### src/rtl/pipe_hazard_ctrl.sv
// Pipeline hazard sequencer: drives PC, F/D and D/A buffer enables plus bubble/flush strobes.
// Resolves load-use stalls, taken-branch flushes, HLT and interrupt entry (drain, PC push, vector).
//
// state | meaning
// RUN   | normal issue; branch, interrupt, hazard and HLT are checked here in that order
// LU    | extra load-use bubble cycles while the load completes
// HALT  | fetch frozen after HLT; only an interrupt request leaves
// DRAIN | in-flight instructions retire before the interrupt push
// PUSH  | memory stage pushes the PC words, one per cycle
// VEC   | PC loads the interrupt vector and the request is acknowledged
module pipe_hazard_ctrl #(
   parameter int LU_STALL     = 1,
   parameter int DRAIN_CYCLES = 3,
   parameter int INT_CYCLES   = 2,
   parameter int CNT_W        = 3
) (
   input  logic       clk,
   input  logic       rst,
   input  logic [2:0] i_dec_Rsrc1,
   input  logic [2:0] i_dec_Rsrc2,
   input  logic       i_dec_use1,
   input  logic       i_dec_use2,
   input  logic       i_alu_memrd,
   input  logic [2:0] i_alu_Rdst,
   input  logic       i_branch_taken,
   input  logic       i_hlt,
   input  logic       i_int_req,
   output logic       o_pc_enable,
   output logic [1:0] o_pc_sel,
   output logic       o_fd_enable,
   output logic       o_fd_flush,
   output logic       o_da_enable,
   output logic       o_da_bubble,
   output logic       o_int_step,
   output logic       o_int_ack,
   output logic [2:0] o_state
);

   typedef enum logic [2:0] {
      S_RUN   = 3'd0,
      S_LU    = 3'd1,
      S_HALT  = 3'd2,
      S_DRAIN = 3'd3,
      S_PUSH  = 3'd4,
      S_VEC   = 3'd5
   } state_t;

   localparam logic [1:0] SEL_INC  = 2'b00;
   localparam logic [1:0] SEL_BR   = 2'b01;
   localparam logic [1:0] SEL_VEC  = 2'b10;
   localparam logic [1:0] SEL_HOLD = 2'b11;

   // LU_STALL of 1 never enters LU, so its load value is irrelevant there
   localparam logic [CNT_W-1:0] LU_LOAD    = (LU_STALL > 1) ? CNT_W'(LU_STALL - 2) : '0;
   localparam logic [CNT_W-1:0] DRAIN_LOAD = CNT_W'(DRAIN_CYCLES - 1);
   localparam logic [CNT_W-1:0] INT_LOAD   = CNT_W'(INT_CYCLES - 1);

   state_t           r_state;
   state_t           w_state_nxt;
   logic [CNT_W-1:0] r_cnt;
   logic [CNT_W-1:0] w_cnt_nxt;
   logic [CNT_W-1:0] w_cnt_dec;
   logic             w_hazard;
   logic             w_cnt_zero;

   assign w_hazard   = i_alu_memrd &
                       ((i_dec_use1 & (i_dec_Rsrc1 == i_alu_Rdst)) |
                        (i_dec_use2 & (i_dec_Rsrc2 == i_alu_Rdst)));
   assign w_cnt_zero = (r_cnt == '0);
   assign w_cnt_dec  = w_cnt_zero ? '0 : (r_cnt - CNT_W'(1));
   assign o_state    = r_state;

   always_ff @(posedge clk or posedge rst) begin
      if (rst) begin
         r_state <= S_RUN;
         r_cnt   <= '0;
      end else begin
         r_state <= w_state_nxt;
         r_cnt   <= w_cnt_nxt;
      end
   end

   always_comb begin
      w_state_nxt = r_state;
      w_cnt_nxt   = r_cnt;
      o_pc_enable = 1'b1;
      o_pc_sel    = SEL_INC;
      o_fd_enable = 1'b1;
      o_fd_flush  = 1'b0;
      o_da_enable = 1'b1;
      o_da_bubble = 1'b0;
      o_int_step  = 1'b0;
      o_int_ack   = 1'b0;

      case (r_state)
         S_RUN: begin
            if (i_branch_taken) begin
               o_pc_sel    = SEL_BR;
               o_fd_flush  = 1'b1;
               o_da_bubble = 1'b1;
            end else if (i_int_req) begin
               o_pc_enable = 1'b0;
               o_fd_flush  = 1'b1;
               w_state_nxt = S_DRAIN;
               w_cnt_nxt   = DRAIN_LOAD;
            end else if (w_hazard) begin
               o_pc_enable = 1'b0;
               o_fd_enable = 1'b0;
               o_da_bubble = 1'b1;
               if (LU_STALL > 1) begin
                  w_state_nxt = S_LU;
                  w_cnt_nxt   = LU_LOAD;
               end
            end else if (i_hlt) begin
               o_pc_enable = 1'b0;
               o_fd_flush  = 1'b1;
               w_state_nxt = S_HALT;
            end
         end

         S_LU: begin
            if (i_branch_taken) begin
               o_pc_sel    = SEL_BR;
               o_fd_flush  = 1'b1;
               o_da_bubble = 1'b1;
               w_state_nxt = S_RUN;
               w_cnt_nxt   = '0;
            end else begin
               o_pc_enable = 1'b0;
               o_pc_sel    = SEL_HOLD;
               o_fd_enable = 1'b0;
               o_da_bubble = 1'b1;
               w_cnt_nxt   = w_cnt_dec;
               if (w_cnt_zero) w_state_nxt = S_RUN;
            end
         end

         S_HALT: begin
            o_pc_enable = 1'b0;
            o_pc_sel    = SEL_HOLD;
            o_fd_flush  = 1'b1;
            o_da_bubble = 1'b1;
            if (i_int_req) begin
               w_state_nxt = S_DRAIN;
               w_cnt_nxt   = DRAIN_LOAD;
            end
         end

         S_DRAIN: begin
            // a late taken branch lands in the PC so its target is what gets pushed
            o_pc_enable = i_branch_taken;
            o_pc_sel    = i_branch_taken ? SEL_BR : SEL_HOLD;
            o_fd_flush  = 1'b1;
            o_da_bubble = 1'b1;
            if (w_cnt_zero) begin
               w_state_nxt = S_PUSH;
               w_cnt_nxt   = INT_LOAD;
            end else begin
               w_cnt_nxt   = w_cnt_dec;
            end
         end

         S_PUSH: begin
            o_int_step  = 1'b1;
            o_pc_enable = 1'b0;
            o_pc_sel    = SEL_HOLD;
            o_fd_flush  = 1'b1;
            o_da_bubble = 1'b1;
            w_cnt_nxt   = w_cnt_dec;
            if (w_cnt_zero) w_state_nxt = S_VEC;
         end

         S_VEC: begin
            o_pc_sel    = SEL_VEC;
            o_int_ack   = 1'b1;
            o_fd_flush  = 1'b1;
            o_da_bubble = 1'b1;
            w_state_nxt = S_RUN;
         end

         default: begin
            w_state_nxt = S_RUN;
            w_cnt_nxt   = '0;
         end
      endcase

      if (rst) begin
         o_pc_enable = 1'b0;
         o_pc_sel    = SEL_HOLD;
         o_fd_enable = 1'b0;
         o_fd_flush  = 1'b1;
         o_da_enable = 1'b0;
         o_da_bubble = 1'b1;
         o_int_step  = 1'b0;
         o_int_ack   = 1'b0;
      end
   end

endmodule
### config.mk
export PLATFORM = asap7
export DESIGN_NAME = pipe_hazard_ctrl
export DESIGN_NICKNAME = d
export VERILOG_FILES = /design/src/rtl/pipe_hazard_ctrl.sv
export SDC_FILE = /design/constraint.sdc
export NUM_CORES = 1
export LEC_CHECK = 0
export BUFFER_PORTS_ARGS = -buffer_cell BUFx2_ASAP7_75t_R
export CAP_MARGIN = 5
export CORE_MARGIN = 1
export CORE_UTILIZATION = 50
export CORNER = BC
export DETAILED_ROUTE_END_ITERATION = 16
export PLACE_DENSITY = 0.8
export SLEW_MARGIN = 15
export SYNTH_ARGS = -nofsm -noshare
export SYNTH_HDL_FRONTEND = slang
export SYNTH_SLANG_ARGS = --single-unit
### constraint.sdc
# times in ps, capacitances in fF
create_clock -name clk -period 220 [get_ports clk]
set_input_delay 44 -clock clk [delete_from_list [all_inputs] [get_ports clk]]
set_output_delay 44 -clock clk [all_outputs]
set_load 1 [all_outputs]
* Yosys cells after proc, flatten, opt, wreduce, memory -nomap -nowiden *
Cells that the tools add are included.

word-level totals
  register bits after elaboration = 6
  input port bits = 17
  output and inout port bits = 12
  word-level logic and storage cells = 78

operators by class
  add/subtract/negate cells = 1
  equal/unequal tests = 14
  multiplexer cells = 48
  bitwise logic cells = 5
  reduce and logical (&&, ||, !) cells = 8

operators with widths
  cell                 number
  $mux 3               14
  $mux 1               25
  $pmux 3 s6           1
  $pmux 3 s5           1
  $ne 3x3->1 const B   3
  $ne 2x2->1 const B   4
  $pmux 2 s4           1
  $reduce_and 7->1     1
  $eq 3x2->1 const B   2
  $eq 3x3->1           2
  $eq 3x3->1 const B   2
  $logic_not 3->1      2
  $reduce_or 5->1      1
  $mux 2               2
  $pmux 1 s2           2
  $pmux 1 s4           1
  $reduce_or 2->1      2
  $reduce_or 4->1      1
  $and 1x1->1          3
  $eq 3x1->1 const B   1
  $pmux 1 s3           1
  $sub 3x1->3 const B  1
  $reduce_and 2->1     1
  $not 1->1            1
  $or 1x1->1           1

* Depth between registers and ports, before layout *
Gate-level depths: netlist of run 1.

  depth after elaboration = 9
  depth in mapped cells = 5
  gate-level depth less buffers = 5

* Least setup slack after synthesis of run 1 *
OpenSTA, ideal clock, no wires.

  kind = input-to-output
  start point = in i_alu_Rdst[1]
  end point = out o_fd_flush
  data arrival time = 140.4 ps
  required time = 176.0 ps
  slack = 35.6 ps
  stages on the path = 5
  buffers on the path = 0
  path through = XNOR2x2 > AND4x1 > OA211x2 > NOR2x1 > OR3x1

between the ends
  word-level cells in the longest chain between the ends = 9
  elaborated cells between the ends (all ways) = 11
  classes of those cells = 2 x eq/ne; 5 x mux; 4 x bitwise

ends and longest elaborated chain
  element                                line    RTL
  start, declared                        24      input logic [2:0] i_alu_Rdst,
  $eq 3x3->1, on equally long branches   67, 68
  $and 1x1->1, on equally long branches  67, 68
  $or 1x1->1 (*)                         67      ((i_dec_use1 & (i_dec_Rsrc1 == i_alu_Rdst)) |
  $and 1x1->1 (*)                        66      assign w_hazard = i_alu_memrd &
  $mux 1 (*)                             106     end else if (w_hazard) begin
  $mux 1 (*)                             101     end else if (i_int_req) begin
  $mux 1 (*)                             97      if (i_branch_taken) begin
  $pmux 1 s3 (*)                         95      case (r_state)
  $mux 1 (*)                             187     if (rst) begin
  end, declared                          31      output logic o_fd_flush,

Mark *: on every way between the ends. The rest lies on a longest branch, timed or not.

* Final worst setup path of run 1 *
  start point = in i_alu_Rdst[1]
  end point = out o_pc_enable

between the ends
  word-level cells in the longest chain between the ends = 9
  elaborated cells between the ends (all ways) = 11
  classes of those cells = 2 x eq/ne; 5 x mux; 4 x bitwise

ends and longest elaborated chain
  element                                line    RTL
  $eq 3x3->1, on equally long branches   67, 68
  $and 1x1->1, on equally long branches  67, 68
  $or 1x1->1 (*)                         67
  $and 1x1->1 (*)                        66
  $mux 1 (*)                             106
  $mux 1 (*)                             101
  $mux 1 (*)                             97
  $pmux 1 s4 (*)                         95
  $mux 1 (*)                             187
  end, declared                          28      output logic o_pc_enable,

Marked as above.

==> results of run 1 <==
power by group through the flow:
| stage | Clock [mW] | Combinational (mW) | Sequential [mW] |
|---|---|---|---|
| detailed placement | 0 | 0.313 | 0.0829 |
| floorplan | 0 | 0.261 | 0.0835 |
| global route | 0.0345 | 0.340 | 0.0794 |
| CTS | 0.0325 | 0.323 | 0.0770 |
| global placement | 0 | 0.311 | 0.0824 |
| finish | 0.0319 | 0.326 | 0.0779 |
worst max-delay path: stages:
cell and delay, ps:
BUFx2 13, XNOR2x2 25, AND4x1 15, OA21x2 17, OR5x1 35, AOI21x1 10
BUFx2 15
routing by layer:
metal	GRT usage (%)	part of all wire (%)	up-vias
M7	0	0	-
M6	0	0	0
M5	2.97	7.4	0
M4	1.90	6.9	20
M3	13.8	52	49
M1	-	-	366
M2	12.6	33	468
how the worst max path moves through the flow:
stage / endpoint / cells after the start / startpoint
detailed placement: o_pc_enable / 7 / i_alu_Rdst[1]
global placement: o_pc_enable / 7 / i_alu_Rdst[1]
floorplan: o_fd_flush / 5 / i_alu_Rdst[1]
global route: o_pc_enable / 7 / i_alu_Rdst[1]
finish: o_pc_enable / 7 / i_alu_Rdst[1]
CTS: o_pc_enable / 7 / i_alu_Rdst[1]
final cells by class:
| class | instances | share of cell area (%) |
|---|---|---|
| inverter | 12 | 4.26 |
| timing repair buffer | 32 | 18.3 |
| sequential | 6 | 16.6 |
| multi-input combinational | 64 | 50.5 |
| tap | 32 | 6.81 |
| tie | 6 | 1.91 |
| clock buffer | 3 | 1.60 |
flip-flops by register name, summed over array words and instances, names as in the netlist:
name / cells
o_state: 3
r_cnt: 3
logic make-up (layout without fill, tap and decap cells):
family | count (synthesis) | in the layout | share of synthesized area (%)
xor gates and xnor gates | 7 | 7 | 11.0
and+or+nand+nor | 27 | 27 | 24.6
other | 1 | 6 | 0.429
AOI/OAI and AO/OA | 30 | 30 | 32.3
buffers and inverters | 16 | 47 | 9.43
DFF | 6 | 6 | 22.3
per-stage QoR:
step,setup slack [ps],std cells
6_report,2.61,155
5_1_grt,0.0629,155
4_1_cts,2.35,155
3_5_place_dp,2.49,151
3_3_place_gp,4.87,151
2_1_floorplan,35.6,92
timing repair:
action | 4_1_cts | 5_1_grt
gates resized for setup | 0 | 1
setup endpoints to repair | 2 | 1
setup buffers | 1 | 0
cells in the final DEF, fill, tap and decap left out, drive strengths merged:
cell,count
AND2,5
DFFASRHQN,6
OAI21,4
AOI21,3
OA21,6
TIEHI,6
AND3,3
AO22,1
XOR2,1
NAND2,3
XNOR2,6
AO21,9
OR2,1
BUF,35
OA211,4
OAI22,1
OR4,1
NOR2,6
AOI211,1
OR5,1
INV,12
AND4,2
AO221,1
OR3,5
==> qor.yml, run 1 <==
yosys:
  synth_cells: 87
  synth_top_area_cell: "DFFASRHQNx1"
  synthTopCellsByArea: "DFFASRHQNx1 (22%), XNOR2x2 (9.4%), AO21x1 (6.9%), OA21x2 (6.0%), NOR2x1 (5.1%)"
  synth_cell_types: 30
  synth_commonest_cells: "INVx1 (9), AO21x1 (8)"
  seq_area_frac_synth_pct: 22.3
  syn-cell-area_um2: 10.2
  ys.flop_type: "DFFASRHQNx1"
  yosys_warnings: 1
  synth_async_sr_flop_share_pct: 100
  synth_top_area_share_pct: 22.3
  yosysMostFrequentCell: "INVx1"
  avgSynthCellArea_um2: 0.117
  synth_seq_cells: 6
drt:
  wl_m4_um: 14
  drt_wl_total_um: 204
  drt_iter0_drc: 62
  drt_pre_antenna_iters: 3
  num_vias: 903
  routed_via_density: 5.83
  detail-route-antenna-nets: 0
  wl_per_cell_um: 1.32
  wl_m2_um: 67
  drc: 0
  m3WireLength_um: 107
floorplanning:
  coreArea_um2: 19.4
  die_area_um2: 42.5
  start_util_pct: 52.7
  io_pins: 29
  rows: 16
  die_h_um: 6.52
  fp.dieW_um: 6.52
setup_path:
  reg2reg_to: "o_state[0]$_DFFE_PP0P_"
  reg2regPathDepth: 6
  path_max_fanout: 2
  r2r_setup_slack_ps: 41
  crit_path_start_kind: "primary input"
  crit_arrival_ps: 173
  critPathKind: "primary input to output pin"
  crit_required_ps: 176
  rr_startpoint: "o_state[1]$_DFFE_PP0P_"
  crit_path_end_kind: "output pin"
timing:
  finalHoldViolCount: 0
  setup-violations-final: 0
  whs_ps: 36.6
  worst_pin_slew_ps: 42.8
  fin_skew_ps: 1.38
  fmax_mhz: 4600
  period_needed_ps: 217
  rsz0062_at_grt: "false"
  period_share_pct: 98.8
  slew_headroom_pct: 86.6
  fin_setup_tns_ps: 0
  slew_viol_final: 0
placement:
  portBuffers: 28
  hpwlAfterDp_um: 177
  postPlaceCellArea_um2: 13.3
  gp_congestion: 0.490
min_path:
  hold_class: "primary input to async pin"
grt:
  grt_usage_pct: 6.44
  grt-ovfl-total: 0
  first_global_vias: 912
  grt_max_degree: 14
  grt_pass1_wl_um: 358
final_layout:
  drive_above_1_share_pct: 51.2
  area_delta_synth_final_pct: 34.3
  post-route-util_pct: 70.8
  fillers: 128
  multiInputGateArea_um2: 6.93
  diodes: 0
  finish.net_count: 142
  fin_area_um2: 13.7
  seqCellArea_um2: 2.27
clock_network:
  numCtsBuffers: 3
  tritoncts: "built"
  ctsRootBufferMaster: "BUFx2"
  clk_latency_ps: 26
  numClockSinks: 6
  clkTransAtPathRegs_ps: 9
  clock_path_buffers: 2
  h-tree-depth: 1
  cts_hold_buf: 0
power:
  p_total_mw: 0.435
  pwr-share-clk_pct: 7.3
  ir_worst_vdd_mv: 12.9
  switching_power_mw: 0.190
  p_leak_nw: 7.91
  power.share.combinational_pct: 74.8
  seqPwrFrac_pct: 17.9
  netSwitchingFraction_pct: 43.7
  intPower_mw: 0.245
  power_density_nw_per_um2: 31800
flow_run:
  cap_violations: 0
status:
  status: "finished clean"
Note: power is estimated with default switching activity, not from simulation.
==> run 2, diff against run 1 <==
Settings changed: SETUP_SLACK_MARGIN from default to 15.0.
==> qor.yml, run 2 (same netlist as run 1, synthesis figures left out) <==
clock_network:
  cts_hold_buf: 0  # unchanged
  numClockSinks: 6  # unchanged
  ctsRootBufferMaster: "BUFx2"
  tritoncts: "built"
  clock_path_buffers: 2  # unchanged
  clk_latency_ps: 26  # about the same
  numCtsBuffers: 3  # unchanged
  h-tree-depth: 1  # unchanged
  clkTransAtPathRegs_ps: 9  # about the same
drt:
  wl_per_cell_um: 1.38  # +5.1%
  drc: 0  # unchanged
  wl_m4_um: 17  # +21%
  drt_pre_antenna_iters: 2  # -1
  drt_iter0_drc: 46  # -26%
  wl_m2_um: 75  # +12%
  drt_wl_total_um: 224  # +9.8%
  m3WireLength_um: 115  # +7.5%
  routed_via_density: 5.81  # -0.29%
  num_vias: 941  # +4.2%
  detail-route-antenna-nets: 0  # unchanged
  routed.top_layer: "M5"
grt:
  grt_max_degree: 14  # unchanged
  grt_pass1_wl_um: 381  # +6.4%
  grt-ovfl-total: 0  # unchanged
  grt_usage_pct: 6.81  # +0.37 points
  first_global_vias: 932  # +2.2%
final_layout:
  finish.net_count: 149  # +4.9%
  drive_above_1_share_pct: 53.8  # +2.6 points
  final_cell_mix: "BUFx2 (16), BUFx3 (16), INVx1 (9)"
  diodes: 0  # unchanged
  post-route-util_pct: 78.1  # +7.3 points
  seqCellArea_um2: 2.27  # unchanged
  area_delta_synth_final_pct: 48.1
  multiInputGateArea_um2: 6.93  # unchanged
  final_cells: 162  # +4.5%
  fillers: 98  # -23%
power:
  power_density_nw_per_um2: 32500  # +2.4%
  ir_worst_vdd_mv: 13.5  # +4.7%
  p_leak_nw: 9.51  # +20%
timing:
  slew_headroom_pct: 86.9  # +0.33 points
  finalHoldViolCount: 0  # unchanged
  period_needed_ps: 212  # -5.43 ps
  rsz0062_at_grt: "true"
  setup-violations-final: 0  # unchanged
  worst_pin_slew_ps: 41.8  # -1.07 ps
  fin_setup_tns_ps: 0  # unchanged
  slew_viol_final: 0  # unchanged
  fmax_mhz: 4720  # +2.6%
  period_share_pct: 96.3  # -2.5 points
  fin_skew_ps: 1.29  # -0.0887 ps
  whs_ps: 37.2  # +0.604 ps
floorplanning:
  die_area_um2: 42.5  # unchanged
  start_util_pct: 52.7  # unchanged
  io_pins: 29  # unchanged
  coreArea_um2: 19.4  # unchanged
  die_h_um: 6.52  # unchanged
  fp.dieW_um: 6.52  # unchanged
  rows: 16  # unchanged
setup_path:
  r2r_setup_slack_ps: 28  # -13 ps
  rr_startpoint: "o_state[0]$_DFFE_PP0P_"
  crit_path_start_kind: "flop"
  path_max_fanout: 3  # +1
  crit_required_ps: 176  # about the same
  reg2reg_to: "o_state[0]$_DFFE_PP0P_"
  critPathKind: "flop to output pin"
  crit_arrival_ps: 168  # -5 ps
  reg2regPathDepth: 8  # +2
  crit_path_end_kind: "output pin"
placement:
  dpl.cell_count: 151  # unchanged
  portBuffers: 28  # unchanged
  hpwlAfterDp_um: 177  # unchanged
  gp_congestion: 0.490  # unchanged
status:
  status: "finished clean"
flow_run:
  cap_violations: 0  # unchanged
min_path:
  hold_class: "primary input to async pin"
==> run 2: how the worst max path moves through the flow <==
stage	end	from	slack [ps]
6_report	o_da_bubble	o_state[0]$_DFFE_PP0P_	8
5_1_grt	o_da_bubble	o_state[0]$_DFFE_PP0P_	4
4_1_cts	o_da_bubble	o_state[0]$_DFFE_PP0P_	8
3_5_place_dp	o_pc_enable	i_alu_Rdst[1]	2
3_3_place_gp	o_pc_enable	i_alu_Rdst[1]	5
2_1_floorplan	o_fd_flush	i_alu_Rdst[1]	36
==> run 2: layout make-up <==
class,instances,share of cell area (%)
repair buffers,39,25.7
clock buffers,3,1.45
multi-input cells,64,45.8
tie cells,6,1.74
flip-flops and latches,6,15.0
well taps,32,6.17
inverters,12,4.05
==> run 2: metrics by stage <==
stage	instance area (µm²)	worst slack, ps	power [mW]
after global routing	15.1	3.66	0.509
after detailed placement	13.3	2.49	0.396
after floorplan	10.4	35.6	0.344
final	15.1	8.04	0.492
after global placement	13.3	4.87	0.393
after CTS	14.4	8.11	0.461
==> run 2: critical path, stage by stage (launching register included) <==
cell and delay [ps]:
DFFASRHQNx1 47, AND2x2 18, AND3x1 18, INVx1 6, AO21x1 17, AO221x1 22, BUFx3 13
==> run 2: routing by layer <==
layer | vias to the layer above | global-route usage [%]
M1 | 380 | -
M2 | 476 | 12.9
M3 | 65 | 15.1
M4 | 20 | 2.10
M5 | 0 | 2.77
M6 | 0 | 0
M7 | - | 0
==> run 2: timing repair <==
item	4_1_cts	5_1_grt
gates cloned	0	0
setup buffers	5	3
setup endpoints to repair	6	6
pin swaps	10	12
resized for setup	19	15
==> run 2: where the power goes <==
part	internal, mW	switching, mW	leakage [nW]	total [mW]
Sequential	0.0606	0.0182	0.667	0.0789
Clock	0.0181	0.0137	0.130	0.0318
Combinational	0.210	0.171	8.71	0.381
Total	0.289	0.203	9.51	0.492
